==> src/rtl/mem_port_arbiter.sv <==
// Shares a single-ported, fixed-latency memory between the fetch (I) and data (D) ports.
// D wins ties. The port completing in a cycle is left out of that cycle's arbitration.
module mem_port_arbiter #(
  parameter int unsigned WORD_SIZE   = 16,
  parameter int unsigned MEM_LATENCY = 2,
  parameter int unsigned CNT_WIDTH   = 16
) (
  input  logic                 clk,
  input  logic                 reset,
  input  logic                 i_read,
  input  logic [WORD_SIZE-1:0] i_address,
  input  logic                 i_cancel,
  output logic                 i_ready,
  output logic [WORD_SIZE-1:0] i_data,
  input  logic                 d_read,
  input  logic                 d_write,
  input  logic [WORD_SIZE-1:0] d_address,
  input  logic [WORD_SIZE-1:0] d_wdata,
  output logic                 d_ready,
  output logic                 d_next_ready,
  output logic [WORD_SIZE-1:0] d_rdata,
  output logic                 m_read,
  output logic                 m_write,
  output logic [WORD_SIZE-1:0] m_address,
  output logic [WORD_SIZE-1:0] m_wdata,
  input  logic [WORD_SIZE-1:0] m_rdata,
  output logic [CNT_WIDTH-1:0] i_stall_cnt,
  output logic [CNT_WIDTH-1:0] d_stall_cnt
);

  localparam int unsigned CntW = (MEM_LATENCY > 1) ? $clog2(MEM_LATENCY) : 1;
  localparam logic [CntW-1:0] CntLoad = CntW'(MEM_LATENCY - 1);

  typedef enum logic [1:0] {StIdle, StBusyI, StBusyD} state_e;

  state_e               state_q, state_d;
  logic [CntW-1:0]      cnt_q, cnt_d;
  logic                 drop_q, drop_d;
  logic                 m_read_q, m_read_d;
  logic                 m_write_q, m_write_d;
  logic [WORD_SIZE-1:0] m_address_q, m_address_d;
  logic [WORD_SIZE-1:0] m_wdata_q, m_wdata_d;
  logic [CNT_WIDTH-1:0] i_stall_q, i_stall_d;
  logic [CNT_WIDTH-1:0] d_stall_q, d_stall_d;

  logic busy_i, busy_d, done, arb, d_req, d_ok, i_ok, grant_d, grant_i, i_wait, d_wait;

  assign busy_i = (state_q == StBusyI);
  assign busy_d = (state_q == StBusyD);
  assign done   = (busy_i || busy_d) && (cnt_q == '0);
  assign arb    = (state_q == StIdle) || done;
  assign d_req  = d_read || d_write;

  // The completing port is excluded so a persistent requester alternates with the other port.
  assign d_ok    = d_req && !(busy_d && done);
  assign i_ok    = i_read && !i_cancel && !(busy_i && done);
  assign grant_d = arb && d_ok;
  assign grant_i = arb && i_ok && !d_ok;

  assign i_wait = i_read && !i_cancel && !busy_i && !grant_i && (busy_d || grant_d);
  assign d_wait = d_req && !busy_d && !grant_d && (busy_i || grant_i);

  always_comb begin
    state_d     = state_q;
    cnt_d       = cnt_q;
    drop_d      = drop_q;
    m_read_d    = m_read_q;
    m_write_d   = m_write_q;
    m_address_d = m_address_q;
    m_wdata_d   = m_wdata_q;
    if (grant_d) begin
      state_d     = StBusyD;
      cnt_d       = CntLoad;
      drop_d      = 1'b0;
      m_read_d    = !d_write;
      m_write_d   = d_write;
      m_address_d = d_address;
      m_wdata_d   = d_write ? d_wdata : '0;
    end else if (grant_i) begin
      state_d     = StBusyI;
      cnt_d       = CntLoad;
      drop_d      = 1'b0;
      m_read_d    = 1'b1;
      m_write_d   = 1'b0;
      m_address_d = i_address;
      m_wdata_d   = '0;
    end else if (arb) begin
      state_d     = StIdle;
      cnt_d       = '0;
      drop_d      = 1'b0;
      m_read_d    = 1'b0;
      m_write_d   = 1'b0;
      m_address_d = '0;
      m_wdata_d   = '0;
    end else begin
      cnt_d  = cnt_q - CntW'(1);
      // A flushed fetch keeps the memory busy until it finishes; only its ready is hidden.
      drop_d = drop_q || (busy_i && i_cancel);
    end
  end

  always_comb begin
    i_stall_d = i_stall_q;
    d_stall_d = d_stall_q;
    if (i_wait && (i_stall_q != '1)) i_stall_d = i_stall_q + CNT_WIDTH'(1);
    if (d_wait && (d_stall_q != '1)) d_stall_d = d_stall_q + CNT_WIDTH'(1);
  end

  always_ff @(posedge clk) begin
    if (reset) begin
      state_q     <= StIdle;
      cnt_q       <= '0;
      drop_q      <= 1'b0;
      m_read_q    <= 1'b0;
      m_write_q   <= 1'b0;
      m_address_q <= '0;
      m_wdata_q   <= '0;
      i_stall_q   <= '0;
      d_stall_q   <= '0;
    end else begin
      state_q     <= state_d;
      cnt_q       <= cnt_d;
      drop_q      <= drop_d;
      m_read_q    <= m_read_d;
      m_write_q   <= m_write_d;
      m_address_q <= m_address_d;
      m_wdata_q   <= m_wdata_d;
      i_stall_q   <= i_stall_d;
      d_stall_q   <= d_stall_d;
    end
  end

  assign m_read      = m_read_q;
  assign m_write     = m_write_q;
  assign m_address   = m_address_q;
  assign m_wdata     = m_wdata_q;
  assign i_stall_cnt = i_stall_q;
  assign d_stall_cnt = d_stall_q;

  assign i_data  = m_rdata;
  assign d_rdata = m_rdata;

  // Ready pulses are masked during reset so an aborted access never reports completion.
  assign i_ready = busy_i && done && !drop_q && !i_cancel && !reset;
  assign d_ready = busy_d && done && !reset;
  assign d_next_ready = !reset &&
                        ((MEM_LATENCY == 1) ? grant_d : (busy_d && (cnt_q == CntW'(1))));

endmodule
==> config.mk <==
export PLATFORM = asap7
export DESIGN_NAME = mem_port_arbiter
export DESIGN_NICKNAME = d
export VERILOG_FILES = /design/src/rtl/mem_port_arbiter.sv
export SDC_FILE = /design/constraint.sdc
export NUM_CORES = 1
export LEC_CHECK = 0
export ABC_AREA = 1
export BUFFER_PORTS_ARGS = -buffer_cell BUFx2_ASAP7_75t_R
export CAP_MARGIN = 20
export CORE_ASPECT_RATIO = 1.5
export CORE_MARGIN = 1
export CORE_UTILIZATION = 46
export CORNER = TC
export CTS_CLUSTER_SIZE = 20
export DETAILED_ROUTE_END_ITERATION = 8
export PLACE_DENSITY = 0.79
export SLEW_MARGIN = 0
export SYNTH_ARGS = -nofsm -noshare
export SYNTH_HDL_FRONTEND = slang
export SYNTH_SLANG_ARGS = --single-unit
==> constraint.sdc <==
# times in ps, capacitances in fF
create_clock -name clk -period 310 [get_ports clk]
set_input_delay 31 -clock clk [delete_from_list [all_inputs] [get_ports clk]]
set_output_delay 31 -clock clk [all_outputs]
set_load 2 [all_outputs]
# --- Yosys cells after proc, flatten, opt, wreduce, memory -nomap -nowiden ---
# Index checks and enable logic that the tools add are counted.
totals:
  ff_bits: 70
  in_bits: 70
  output_inout_bits: 101
  elab_cells: 81
op_classes:
  addsub: 3
  eq_ne: 4
  n_mux: 17
  bitwise: 1
  n_reduce_logical: 46
op_table:
  columns: ["cell", "n"]
  rows:
  - ["$mux W16", 6]
  - ["$add A16 B1 Y16 const B", 2]
  - ["$ne A16 B16 Y1 const B", 2]
  - ["$logic_and A1 B1 Y1", 24]
  - ["$logic_not A1 Y1", 11]
  - ["$mux W1", 8]
  - ["$logic_or A1 B1 Y1", 6]
  - ["$mux W2", 3]
  - ["$reduce_or A4 Y1", 1]
  - ["$reduce_bool A3 Y1", 1]
  - ["$eq A2 B1 Y1 const B", 1]
  - ["$eq A2 B2 Y1 const B", 1]
  - ["$logic_not A2 Y1", 1]
  - ["$reduce_bool A2 Y1", 1]
  - ["$reduce_or A2 Y1", 1]
  - ["$not A1 Y1", 1]
  - ["$sub A1 B1 Y1 const B", 1]

# --- Depth between registers and ports, before layout ---
# Gate-level depths: netlist of the first run.
logic_depth:
  word_depth: 12
  depth_mapped: 11
  depth_no_buf: 10

# --- Worst setup path before layout of the first run ---
# Ideal clock, no wire load.
synth_timing:
  path_type: "register to register"
  from: "register d_stall_q[0] (netlist: d_stall_cnt[0])"
  to: "register d_stall_q[10] (netlist: d_stall_cnt[10])"
  setup_ps: 21.5
  t_arrival_ps: 280.0
  required_time_ps: 288.5
  slack_ps: 8.5
  path_stages_with_launch: 10
  n_path_buf: 1
  synth_period_minus_slack_ps: 301.5
  cell_sequence: "DFFHQNx1 -> NOR2x2 -> NAND2x2 -> NOR3x2 -> NAND2x2 -> NOR2x2 -> AOI21x1 -> BUFx6f -> NAND2x1 -> AOI21x1"
synth_via:
  elab_chain_len: 2
  elab_cells_between_ends: 3
  classes_between: "1 x add/sub; 1 x eq/ne; 1 x reduce/logical"
synth_lines:
  columns: ["item", "line_no", "text"]
  rows:
  - ["start: declaration", "44", "logic [CNT_WIDTH-1:0] d_stall_q, d_stall_d;"]
  - ["start signal: assignment", "129", "d_stall_q <= d_stall_d;"]
  - ["parallel branches: the longest is 2 deep, another holds $add A16 B1 Y16", null, null]
# Several ways; the timed one is not identified.
# A chain may end at the register's enable or synchronous reset.

# --- Worst setup path in the final report of the first run ---
layout_timing:
  from: "register state_q[0]"
  to: "register i_stall_q[7] (netlist: i_stall_cnt[7])"
layout_via:
  elab_chain_len: 12
  elab_cells_between_ends: 23
  classes_between: "2 x eq/ne; 21 x reduce/logical"
layout_lines:
  columns: ["item", "line_no", "text"]
  rows:
  - ["start: declaration", "36", "state_e state_q, state_d;"]
  - ["start signal: assignment", "111", "state_q <= StIdle;"]
  - ["start signal: assignment", "121", "state_q <= state_d;"]
  - ["$eq A2 B1 Y1 / $eq A2 B2 Y1 (equally long branches)", "48, 49", null]
  - ["$logic_or A1 B1 Y1", "50", "assign done = (busy_i || busy_d) && (cnt_q == '0);"]
  - ["$logic_and A1 B1 Y1", "50", null]
  - ["$logic_and A1 B1 Y1 (on tied branches)", "56, 55", null]
  - ["$logic_not A1 Y1 (on tied branches)", "56, 55", null]
  - ["$logic_and A1 B1 Y1 (on tied branches)", "56, 55", null]
  - ["$logic_and A1 B1 Y1 / $logic_not A1 Y1 (equally long branches)", "58", "assign grant_i = arb && i_ok && !d_ok;"]
  - ["$logic_and A1 B1 Y1", "58", null]
  - ["$logic_not A1 Y1", "60", "assign i_wait = i_read && !i_cancel && !busy_i && !grant_i && (busy_d || grant_d);"]
  - ["$logic_and A1 B1 Y1", "60", null]
  - ["$logic_and A1 B1 Y1 (*)", "60", null]
  - ["$logic_and A1 B1 Y1 (*)", "105", "if (i_wait && (i_stall_q != '1)) i_stall_d = i_stall_q + CNT_WIDTH'(1);"]
  - ["end signal: assignment", "128", "i_stall_q <= i_stall_d;"]
  - ["end: declaration", "43", "logic [CNT_WIDTH-1:0] i_stall_q, i_stall_d;"]
# Every way passes the cells marked *; elsewhere a longest branch is shown, timed or not.

==> impl_metrics.py, run 1 <==
metrics = {
    "global_route": {
        "grt_pass1_wl_mm": 1.92,
        "grt-ovfl-total": 0,
        "first_global_vias": 4361,
        "grt_max_degree": 22,
        "grtUsageTotal_pct": 8.43,
    },
    "setup_path": {
        "rrSetupSlack_ps": 14,
        "r2r_cells": 10,
        "crit_type": "reg -> reg",
        "crit_path_start_kind": "flop",
        "cp-end-kind": "flop",
        "r2r_end": "i_stall_cnt[7]$_SDFFE_PP0P_",
        "cp_max_fo": 11,
        "critPathArrivalTime_ps": 346,
        "crit_required_ps": 360,
        "worstReg2RegStart": "state_q[0]$_SDFFE_PP0P_",
    },
    "synth": {
        "synth-adder-area-share_pct": 0.230,
        "synthCells": 470,
        "synth_compound_area_share_pct": 23.9,
        "synth.avg_cell_area_um2": 0.121,
        "syn_area_um2": 57.0,
        "yosysTopAreaCell": "DFFHQNx1",
        "synth-simple-area-share_pct": 21.7,
        "synth_top_area_share_pct": 35.8,
        "yosysWarnings": 1,
        "synthesis.nets": 540,
        "ys_types": 31,
        "synth_comb_area_leader": "compound AO/OA/AOI/OAI gates",
        "synth_xor_area_share_pct": 4.50,
        "synth_area_leaders": "DFFHQNx1 36%, AOI21x1 7.0%, NAND2x1 6.9%",
        "synth_seq_cells": 70,
        "ys_seq_area_share_pct": 35.8,
    },
    "die": {
        "initial_core_util_pct": 46.8,
        "core_area_um2": 122,
        "die_w_um": 11.1,
        "die_area_um2": 173,
        "rows": 50,
        "die_h_um": 15.6,
        "ios": 171,
    },
    "detailed_routing": {
        "vias_per_cell": 6.12,
        "wl_per_cell_um": 1.68,
        "vias": 4220,
        "dr.first_iter.drc_count": 96,
        "drt.antenna.violating_nets": 0,
        "wl_mm": 1.16,
        "dr.pass1.iters": 4,
        "drc": 0,
    },
    "timing": {
        "drv_slew": 0,
        "setup_ws_ps": 14.5,
        "period_needed_ps": 296,
        "finalSetupViolCount": 0,
        "tightestPinTransition_ps": 136,
        "fin_skew_ps": 4.37,
        "rsz0062_at_grt": "no",
        "fin_crit_sh_pct": 95.3,
        "max_freq_mhz": 3380,
        "max_slew_margin_pct": 57.6,
        "finalHoldViolCount": 0,
    },
    "cts": {
        "cts_max_path_buffers": 2,
        "cts-root-buf": "BUFx4",
        "htreeDepth": 3,
        "clk_pin_slew_ps": 28,
        "cts_tree": "built",
        "cts-resized-gates": 0,
        "cts_buffers": 9,
        "cts.sinks": 70,
        "insertion_delay_ps": 64,
    },
    "pwr": {
        "p_leak_nw": 63.8,
        "pwr_density_cell_nw_per_um2": 9510,
        "ir_drop_uv": 2750,
    },
    "layout": {
        "layout_commonest_cell": "BUFx2",
        "nNetsFinal": 655,
        "final_cell_mix": "140 x BUFx2, 78 x INVx1, 70 x DFFHQNx1",
        "postLayoutCellArea_um2": 70.1,
        "area_delta_synth_final_pct": 22.9,
        "finalNonFillerCells": 690,
        "drive_gt1_share_pct": 42.2,
        "diodes": 0,
    },
    "min_path": {
        "hold_class": "in -> reg",
        "hold_path_end": "m_wdata[8]$_SDFFE_PP0P_",
        "whs_path_depth": 3,
        "holdCritStartpoint": "d_wdata[8]",
    },
    "place": {
        "post-place-ws_ps": -1.55,
        "dp_hpwl_um": 904,
        "place_inst": 653,
        "place_congestion": 0.534,
        "place_area_um2": 65.9,
        "port_buffers": 122,
    },
    "flow_run": {
        "maxCapViolations": 0,
    },
    "run_status": {
        "status": "completed",
    },
}
## critical path, cell delays in order, from the launching register on
cell	delay, ps
DFFHQNx1	73
INVx4	20
NOR2x2	15
AOI21x1	28
OAI21x1	19
INVx1	17
NAND2x1	23
AOI21x1	18
BUFx3	36
NAND2x1	16
AOI21x1	13
## where the power goes
part           total (mW)  internal [mW]  switching, mW
Combinational       0.131         0.0606         0.0709
Sequential          0.295          0.287        0.00729
Clock               0.241          0.127          0.114
Total               0.667          0.474          0.192
## Yosys cell counts (all sizes together)
cell    instances
AOI22           1
AO21            6
NAND2          47
AO221           1
XOR2           16
AND2           25
OR4             1
OR3             1
AOI21          34
INV            84
NOR3            1
DFFHQN         70
AO32           32
OA21           17
AO31            1
OA31            1
AND3            7
MAJ             1
BUF            52
AND4            2
NOR2           40
AO22            1
AND5            1
OAI21          24
NAND3           4
## registers in the layout, summed over array words and instances, names as in the netlist
register and count:
m_address 16, m_wdata 16, cnt_q 1, i_stall_cnt 16
state_q 2, m_read 1, d_stall_cnt 16, m_write 1
drop_q 1
## how the worst max path moves through the flow
stage,from,endpoint,slack [ps],cells past startpoint
finish,state_q[0]$_SDFFE_PP0P_,i_stall_cnt[7]$_SDFFE_PP0P_,14,10
global route,state_q[0]$_SDFFE_PP0P_,i_stall_cnt[6]$_SDFFE_PP0P_,0.4,10
CTS,i_stall_cnt[1]$_SDFFE_PP0P_,i_stall_cnt[10]$_SDFFE_PP0P_,12,9
detailed placement,state_q[0]$_SDFFE_PP0P_,i_stall_cnt[10]$_SDFFE_PP0P_,-2,10
global placement,state_q[0]$_SDFFE_PP0P_,i_stall_cnt[6]$_SDFFE_PP0P_,10,10
floorplan,d_stall_cnt[0]$_SDFFE_PP0P_,d_stall_cnt[10]$_SDFFE_PP0P_,9,9
## kinds of logic (layout without fill, tap and decap cells)
| logic type | after synthesis | after routing |
|---|---|---|
| adders and majority gates | 1 | 1 |
| and+or+nand+nor | 129 | 129 |
| buffers and inverters | 136 | 256 |
| AOI/OAI and AO/OA | 118 | 118 |
| DFF | 70 | 70 |
| xor gates and xnor gates | 16 | 16 |
## metal layers
metal	wire length (um)	GRT usage, %	vias up	part of all wire (%)
M7	0	0	-	0
M6	0	0.0746	0	0
M5	65	3.50	6	5.6
M4	110	3.82	108	9.5
M3	597	18.1	237	51
M2	386	15.5	2152	33
M1	-	-	1717	-
## repair_timing
action	in CTS	in global routing
endpoints found under the setup margin	7	1
hold buffers	18	0
hold endpoints to repair	17	0
setup buffers	2	1
## cell type report
cell class / instances / area [um^2]
tap: 100 / 2.92
timing repair buffer: 156 / 11.7
sequential: 70 / 20.4
multi-input combinational: 264 / 28.7
clock inverter: 5 / 0.729
fill: 653 / 51.7
inverter: 84 / 3.81
clock buffer: 11 / 1.79
## metrics by stage
| step | setup TNS (ps) | power [mW] | hold slack (ps) | util, % |
|---|---|---|---|---|
| 4_1_cts | 0 | 0.669 | 3.14 | 57.5 |
| 6_report | 0 | 0.667 | 5.12 | 57.6 |
| 3_3_place_gp | 0 | 0.431 | 53.6 | 54.2 |
| 3_5_place_dp | -1.55 | 0.432 | 53.4 | 54.2 |
| 2_1_floorplan | 0 | 0.408 | 37.3 | - |
| 5_1_grt | 0 | 0.684 | 0.0849 | 57.6 |
No activity file was read; power rests on OpenSTA's default activity.
==> run 2: changes to the inputs <==
--- a/config.mk
+++ b/config.mk
@@ -15,6 +15,7 @@
 export CTS_CLUSTER_SIZE = 20
 export DETAILED_ROUTE_END_ITERATION = 8
 export PLACE_DENSITY = 0.79
+export SETUP_SLACK_MARGIN = 20.0
 export SLEW_MARGIN = 0
 export SYNTH_ARGS = -nofsm -noshare
 export SYNTH_HDL_FRONTEND = slang
==> run 2 against run 1 <==
Against the previous run: sequential power hardly changed; cell area is 2.2% higher; register-to-register slack better by 17 ps; cell count is 2.2% higher; flip-flop and latch count stayed put; clock power is 7% lower; count of clock-buffer cells in the layout is 1 higher; largest cell class unchanged; non-clock buffer count is 15 higher; total power is 1.7% lower; routed wire length is 3.1% higher; first-iteration DRC count is 7.3% higher; fmax is 6.2% higher.
==> impl_metrics.py, run 2 (synthesis results as in run 1) <==
metrics = {
    "run_status": {
        "status": "completed",
    },
    "detailed_routing": {
        "vias_per_cell": 6.20,
        "dr.first_iter.drc_count": 103,
        "dr.pass1.iters": 4,
        "wl_per_cell_um": 1.70,
        "vias": 4372,
        "wl_mm": 1.20,
        "drt.antenna.violating_nets": 0,
        "drc": 0,
    },
    "timing": {
        "max_freq_mhz": 3590,
        "period_needed_ps": 278,
        "fin_crit_sh_pct": 89.7,
        "rsz0062_at_grt": "no",
        "fin_skew_ps": 4.09,
        "setup_tns_ps": 0,
        "tightestPinTransition_ps": 99.1,
        "max_slew_margin_pct": 69.0,
        "drv_slew": 0,
        "whs_ps": 5.17,
        "setup_ws_ps": 31.8,
        "finalSetupViolCount": 0,
        "finalHoldViolCount": 0,
    },
    "die": {
        "die_h_um": 15.6,
        "die_area_um2": 173,
        "rows": 50,
        "die_w_um": 11.1,
        "ios": 171,
        "core_area_um2": 122,
        "initial_core_util_pct": 46.8,
    },
    "min_path": {
        "hold_class": "in -> reg",
    },
    "setup_path": {
        "critPathMostFrequentCell": "NAND2x1",
        "crit_required_ps": 367,
        "crit_path_start_kind": "flop",
        "critPathSlowestCell": "DFFHQNx1",
        "slowest_delay_ps": 69,
        "cp_max_fo": 7,
        "cp-end-kind": "flop",
        "crit_chain": "NOR2x2, NAND2x2, BUFx3, NOR2x1, NAND2x1, NOR2x1, NAND2x1, OAI21x1, BUFx6f, NAND2x1, AOI21x1",
        "crit_type": "reg -> reg",
        "critPathArrivalTime_ps": 335,
    },
    "place": {
        "post-place-ws_ps": 5.60,
        "port_buffers": 122,
        "dp_hpwl_um": 897,
        "place_congestion": 0.552,
    },
    "global_route": {
        "grt-ovfl-total": 0,
        "first_global_vias": 4305,
        "grt_pass1_wl_mm": 1.91,
        "grtUsageTotal_pct": 8.58,
        "grt_max_degree": 22,
    },
    "cts": {
        "cts-root-buf": "BUFx4",
        "htreeDepth": 3,
        "cts_buffers": 9,
        "cts_max_path_buffers": 2,
        "clk_pin_slew_ps": 25,
        "insertion_delay_ps": 63,
        "cts_tree": "built",
        "cts.sinks": 70,
    },
    "pwr": {
        "p_total_mw": 0.655,
        "p_leak_nw": 67.4,
        "pwr_density_cell_nw_per_um2": 9140,
        "ir_drop_uv": 3340,
    },
    "layout": {
        "fillers": 640,
        "seq_area_um2": 20.4,
        "area_delta_synth_final_pct": 25.7,
        "drive_gt1_share_pct": 44.8,
        "layout_commonest_cell": "BUFx2",
        "final_cell_mix": "140 x BUFx2, 76 x INVx1, 70 x DFFHQNx1",
        "multiInputGateArea_um2": 29.2,
        "fin_util_pct": 58.9,
        "nNetsFinal": 670,
        "diodes": 0,
    },
    "flow_run": {
        "maxCapViolations": 0,
    },
}
==> run 2: metrics by stage <==
| stage | std cells | cell area (um^2) |
|---|---|---|
| final | 705 | 71.7 |
| after global routing | 705 | 71.7 |
| after CTS | 692 | 70.2 |
| after detailed placement | 652 | 65.9 |
| after global placement | 652 | 65.9 |
| after floorplan | 470 | 57.1 |
==> run 2: power breakdown <==
part	internal, mW	total [mW]	switching, mW	leakage [nW]
Combinational	0.0632	0.136	0.0729	49.0
Clock	0.119	0.224	0.106	2.89
Sequential	0.287	0.295	0.00734	15.5
==> run 2: final cells by class <==
cell class | count | share of cell area [%]
Clock buffer | 12 | 2.46
Multi-Input combinational cell | 264 | 40.7
Timing Repair Buffer | 171 | 18.4
Clock inverter | 4 | 0.549
Inverter | 84 | 5.35
Tap cell | 100 | 4.07
Sequential cell | 70 | 28.5
==> run 2: worst max-delay path: cells and delay by family (launching register included) <==
| family | cells | cell delay (ps) |
|---|---|---|
| flip-flops | 1 | 69 |
| buffers and inverters | 2 | 48 |
| AO/OA/AOI/OAI | 2 | 23 |
| AND/OR/NAND/NOR | 7 | 128 |
==> run 2: path summary, 6_finish.rpt <==
| kind | startpoint | end | slack [ps] | cells after the start |
|---|---|---|---|---|
| worst min register to register | i_stall_cnt[15]$_SDFFE_PP0P_ | i_stall_cnt[15]$_SDFFE_PP0P_ | 53 | 1 |
| worst min-delay path | i_address[14] | m_address[14]$_SDFFE_PP0P_ | 5 | 4 |
| worst max-delay path | d_stall_cnt[1]$_SDFFE_PP0P_ | d_stall_cnt[0]$_SDFFE_PP0P_ | 32 | 11 |
| worst max register to register | d_stall_cnt[1]$_SDFFE_PP0P_ | d_stall_cnt[0]$_SDFFE_PP0P_ | 32 | 11 |
==> run 2: routing by layer <==
metal / GRT usage (%) / wire [um] / vias up
M1: - / - / 1745
M2: 15.2 / 379 / 2249
M3: 18.6 / 624 / 247
M4: 3.49 / 106 / 123
M5: 4.38 / 84 / 8
M6: 0.0746 / 1 / 0
M7: 0 / 0 / -
==> run 2: what timing repair did <==
action / CTS / global route
hold endpoints to repair: 17 / 0
cloned: 0 / 0
setup buffers: 6 / 13
resized for setup: 3 / 9
pin swaps: 0 / 2
setup endpoints to repair: 42 / 35
hold buffers: 18 / 0
==> run 3: changes to the inputs <==
--- a/config.mk
+++ b/config.mk
@@ -8,13 +8,12 @@
 export ABC_AREA = 1
 export BUFFER_PORTS_ARGS = -buffer_cell BUFx2_ASAP7_75t_R
 export CAP_MARGIN = 20
-export CORE_ASPECT_RATIO = 1.5
-export CORE_MARGIN = 1
-export CORE_UTILIZATION = 46
+export CORE_MARGIN = 1.2
+export CORE_UTILIZATION = 49
 export CORNER = TC
 export CTS_CLUSTER_SIZE = 20
 export DETAILED_ROUTE_END_ITERATION = 8
-export PLACE_DENSITY = 0.79
+export PLACE_DENSITY = 0.8
 export SETUP_SLACK_MARGIN = 20.0
 export SLEW_MARGIN = 0
 export SYNTH_ARGS = -nofsm -noshare
==> constraint.sdc (replaced) <==
# times in ps, capacitances in fF
create_clock -name clk -period 280 [get_ports clk]
set_input_delay 28 -clock clk [delete_from_list [all_inputs] [get_ports clk]]
set_output_delay 28 -clock clk [all_outputs]
set_load 2 [all_outputs]
==> run 3 against run 2 <==
Against the previous run: first-iteration DRC count down 46%; die area rose by 0.29%; via count up 1.2%; count of clock-buffer cells in the layout grew 1; cell count is 0.14% lower; clock skew shrank 0.19 ps; routed wire length increased by 4.3%; critical path depth decreased by 5.
==> impl_metrics.py, run 3 (synthesis results as in run 1) <==
metrics = {
    "run_status": {
        "status": "completed",
    },
    "cts": {
        "clk_pin_slew_ps": 23,
        "cts-root-buf": "BUFx4",
        "insertion_delay_ps": 62,
        "cts.sinks": 70,
        "cts_tree": "built",
        "cts_max_path_buffers": 2,
        "htreeDepth": 3,
        "cts_buffers": 9,
    },
    "flow_run": {
        "maxCapViolations": 0,
    },
    "timing": {
        "drv_slew": 0,
        "tightestPinTransition_ps": 99.1,
        "max_slew_margin_pct": 69.0,
        "rsz0062_at_grt": "yes",
        "fin_crit_sh_pct": 97.3,
        "period_needed_ps": 272,
        "fin_skew_ps": 3.90,
        "setup_tns_ps": 0,
        "max_freq_mhz": 3670,
        "finalSetupViolCount": 0,
        "setup_ws_ps": 7.67,
        "finalHoldViolCount": 0,
    },
    "die": {
        "die_w_um": 13.2,
        "initial_core_util_pct": 50.6,
        "die_area_um2": 174,
        "core_area_um2": 113,
        "ios": 171,
        "rows": 39,
        "die_h_um": 13.2,
    },
    "layout": {
        "diodes": 0,
        "area_delta_synth_final_pct": 31.2,
        "final_cell_mix": "137 x BUFx2, 74 x INVx1, 69 x DFFHQNx1",
        "seq_area_um2": 20.4,
        "multiInputGateArea_um2": 30.6,
        "fillers": 581,
        "postLayoutCellArea_um2": 74.8,
        "layout_commonest_cell": "BUFx2",
        "drive_gt1_share_pct": 51.1,
        "nNetsFinal": 691,
    },
    "detailed_routing": {
        "vias": 4424,
        "wl_mm": 1.25,
        "dr.first_iter.drc_count": 56,
        "drt.antenna.violating_nets": 0,
        "vias_per_cell": 6.28,
        "dr.pass1.iters": 2,
        "drc": 0,
        "wl_per_cell_um": 1.77,
    },
    "setup_path": {
        "crit_type": "reg -> out",
        "crit_buf_inv": 4,
        "crit_chain": "INVx4, NAND2x2, BUFx3, INVx2, AND5x1, BUFx3",
        "critPathSlowestCell": "DFFHQNx1",
        "critPathMostFrequentCell": "BUFx3",
        "cp_max_fo": 3,
        "path_delay_family": "buffers and inverters",
        "critPathArrivalTime_ps": 244,
        "cp-end-kind": "output port",
        "crit_required_ps": 252,
        "crit_path_start_kind": "flop",
        "slowest_delay_ps": 66,
    },
    "global_route": {
        "grt_pass1_wl_mm": 2.00,
        "grt-ovfl-total": 0,
        "first_global_vias": 4385,
        "grt_max_degree": 22,
        "grtUsageTotal_pct": 8.63,
    },
    "min_path": {
        "hold_class": "in -> reg",
    },
    "place": {
        "place_area_um2": 68.4,
        "port_buffers": 122,
        "place_congestion": 0.533,
        "post-place-ws_ps": 6.35,
        "dp_hpwl_um": 944,
    },
    "pwr": {
        "pwr_density_cell_nw_per_um2": 9940,
        "ir_drop_uv": 5290,
        "p_leak_nw": 74.3,
    },
}
## run 3: cell count changes in the layout (fill, tap and decap cells not counted), moves of 3 or more
cell,previous run,this run
BUFx2,140,137
BUFx6f,4,10
BUFx3,26,45
NAND2x2,4,28
NAND2x1,43,19
## run 3: where the power goes
part,internal (mW),total [mW],switching [mW]
clock,0.142,0.251,0.109
combinational,0.0789,0.165,0.0858
sequential,0.318,0.327,0.00840
total,0.539,0.743,0.203
## run 3: path summary, 6_finish.rpt
kind	start	to	slack (ps)	cells past startpoint
min reg2reg	i_stall_cnt[15]$_SDFFE_PP0P_	i_stall_cnt[15]$_SDFFE_PP0P_	56	1
max	state_q[0]$_SDFFE_PP0P_	i_ready	8	6
min	i_address[14]	m_address[14]$_SDFFE_PP0P_	2	4
max reg2reg	state_q[0]$_SDFFE_PP0P_	i_stall_cnt[13]$_SDFFE_PP0P_	10	11
## run 3: metrics by stage
stage	instances	util, %	power (mW)	hold slack, ps
2_1_floorplan	470	-	0.457	34.3
3_3_place_gp	652	60.7	0.489	52.7
3_5_place_dp	652	60.7	0.491	53.2
4_1_cts	697	64.9	0.742	0.615
5_1_grt	704	66.4	0.762	0.858
6_report	704	66.4	0.743	2.37
## run 3: final cells by class
class	instances	area share, %
repair buffers	192	20.6
multi-input cells	264	41.0
flip-flops and latches	70	27.3
clock inverters	3	0.293
inverters	84	5.17
clock buffers	13	2.63
well taps	78	3.04
## run 3: layer usage
metal	vias to the layer above	track usage (%)	wire [um]
M7	-	0	0
M6	0	0.0704	0
M5	6	3.85	67
M4	107	4.55	154
M3	278	16.2	565
M2	2245	17.9	460
M1	1788	-	-
## run 3: worst reg2reg max path: stages, from the launching register on
cell and delay (ps):
DFFHQNx1 66, INVx4 18, NOR2x2 13, AOI21x1 27, INVx3 18, NOR2x2 16, INVx2 9, AOI21x1 18
OAI21x1 22, BUFx6f 29, OAI21x1 17, NOR2x1 14
## run 3: what timing repair did
action                                 in CTS  in global routing
endpoints found under the hold margin      17                  0
pin swaps                                   6                 41
setup endpoints to repair                  50                 52
setup buffers                              11                  6
gates cloned                                0                  1
gates resized for setup                     7                 23
hold buffers                               18                  0
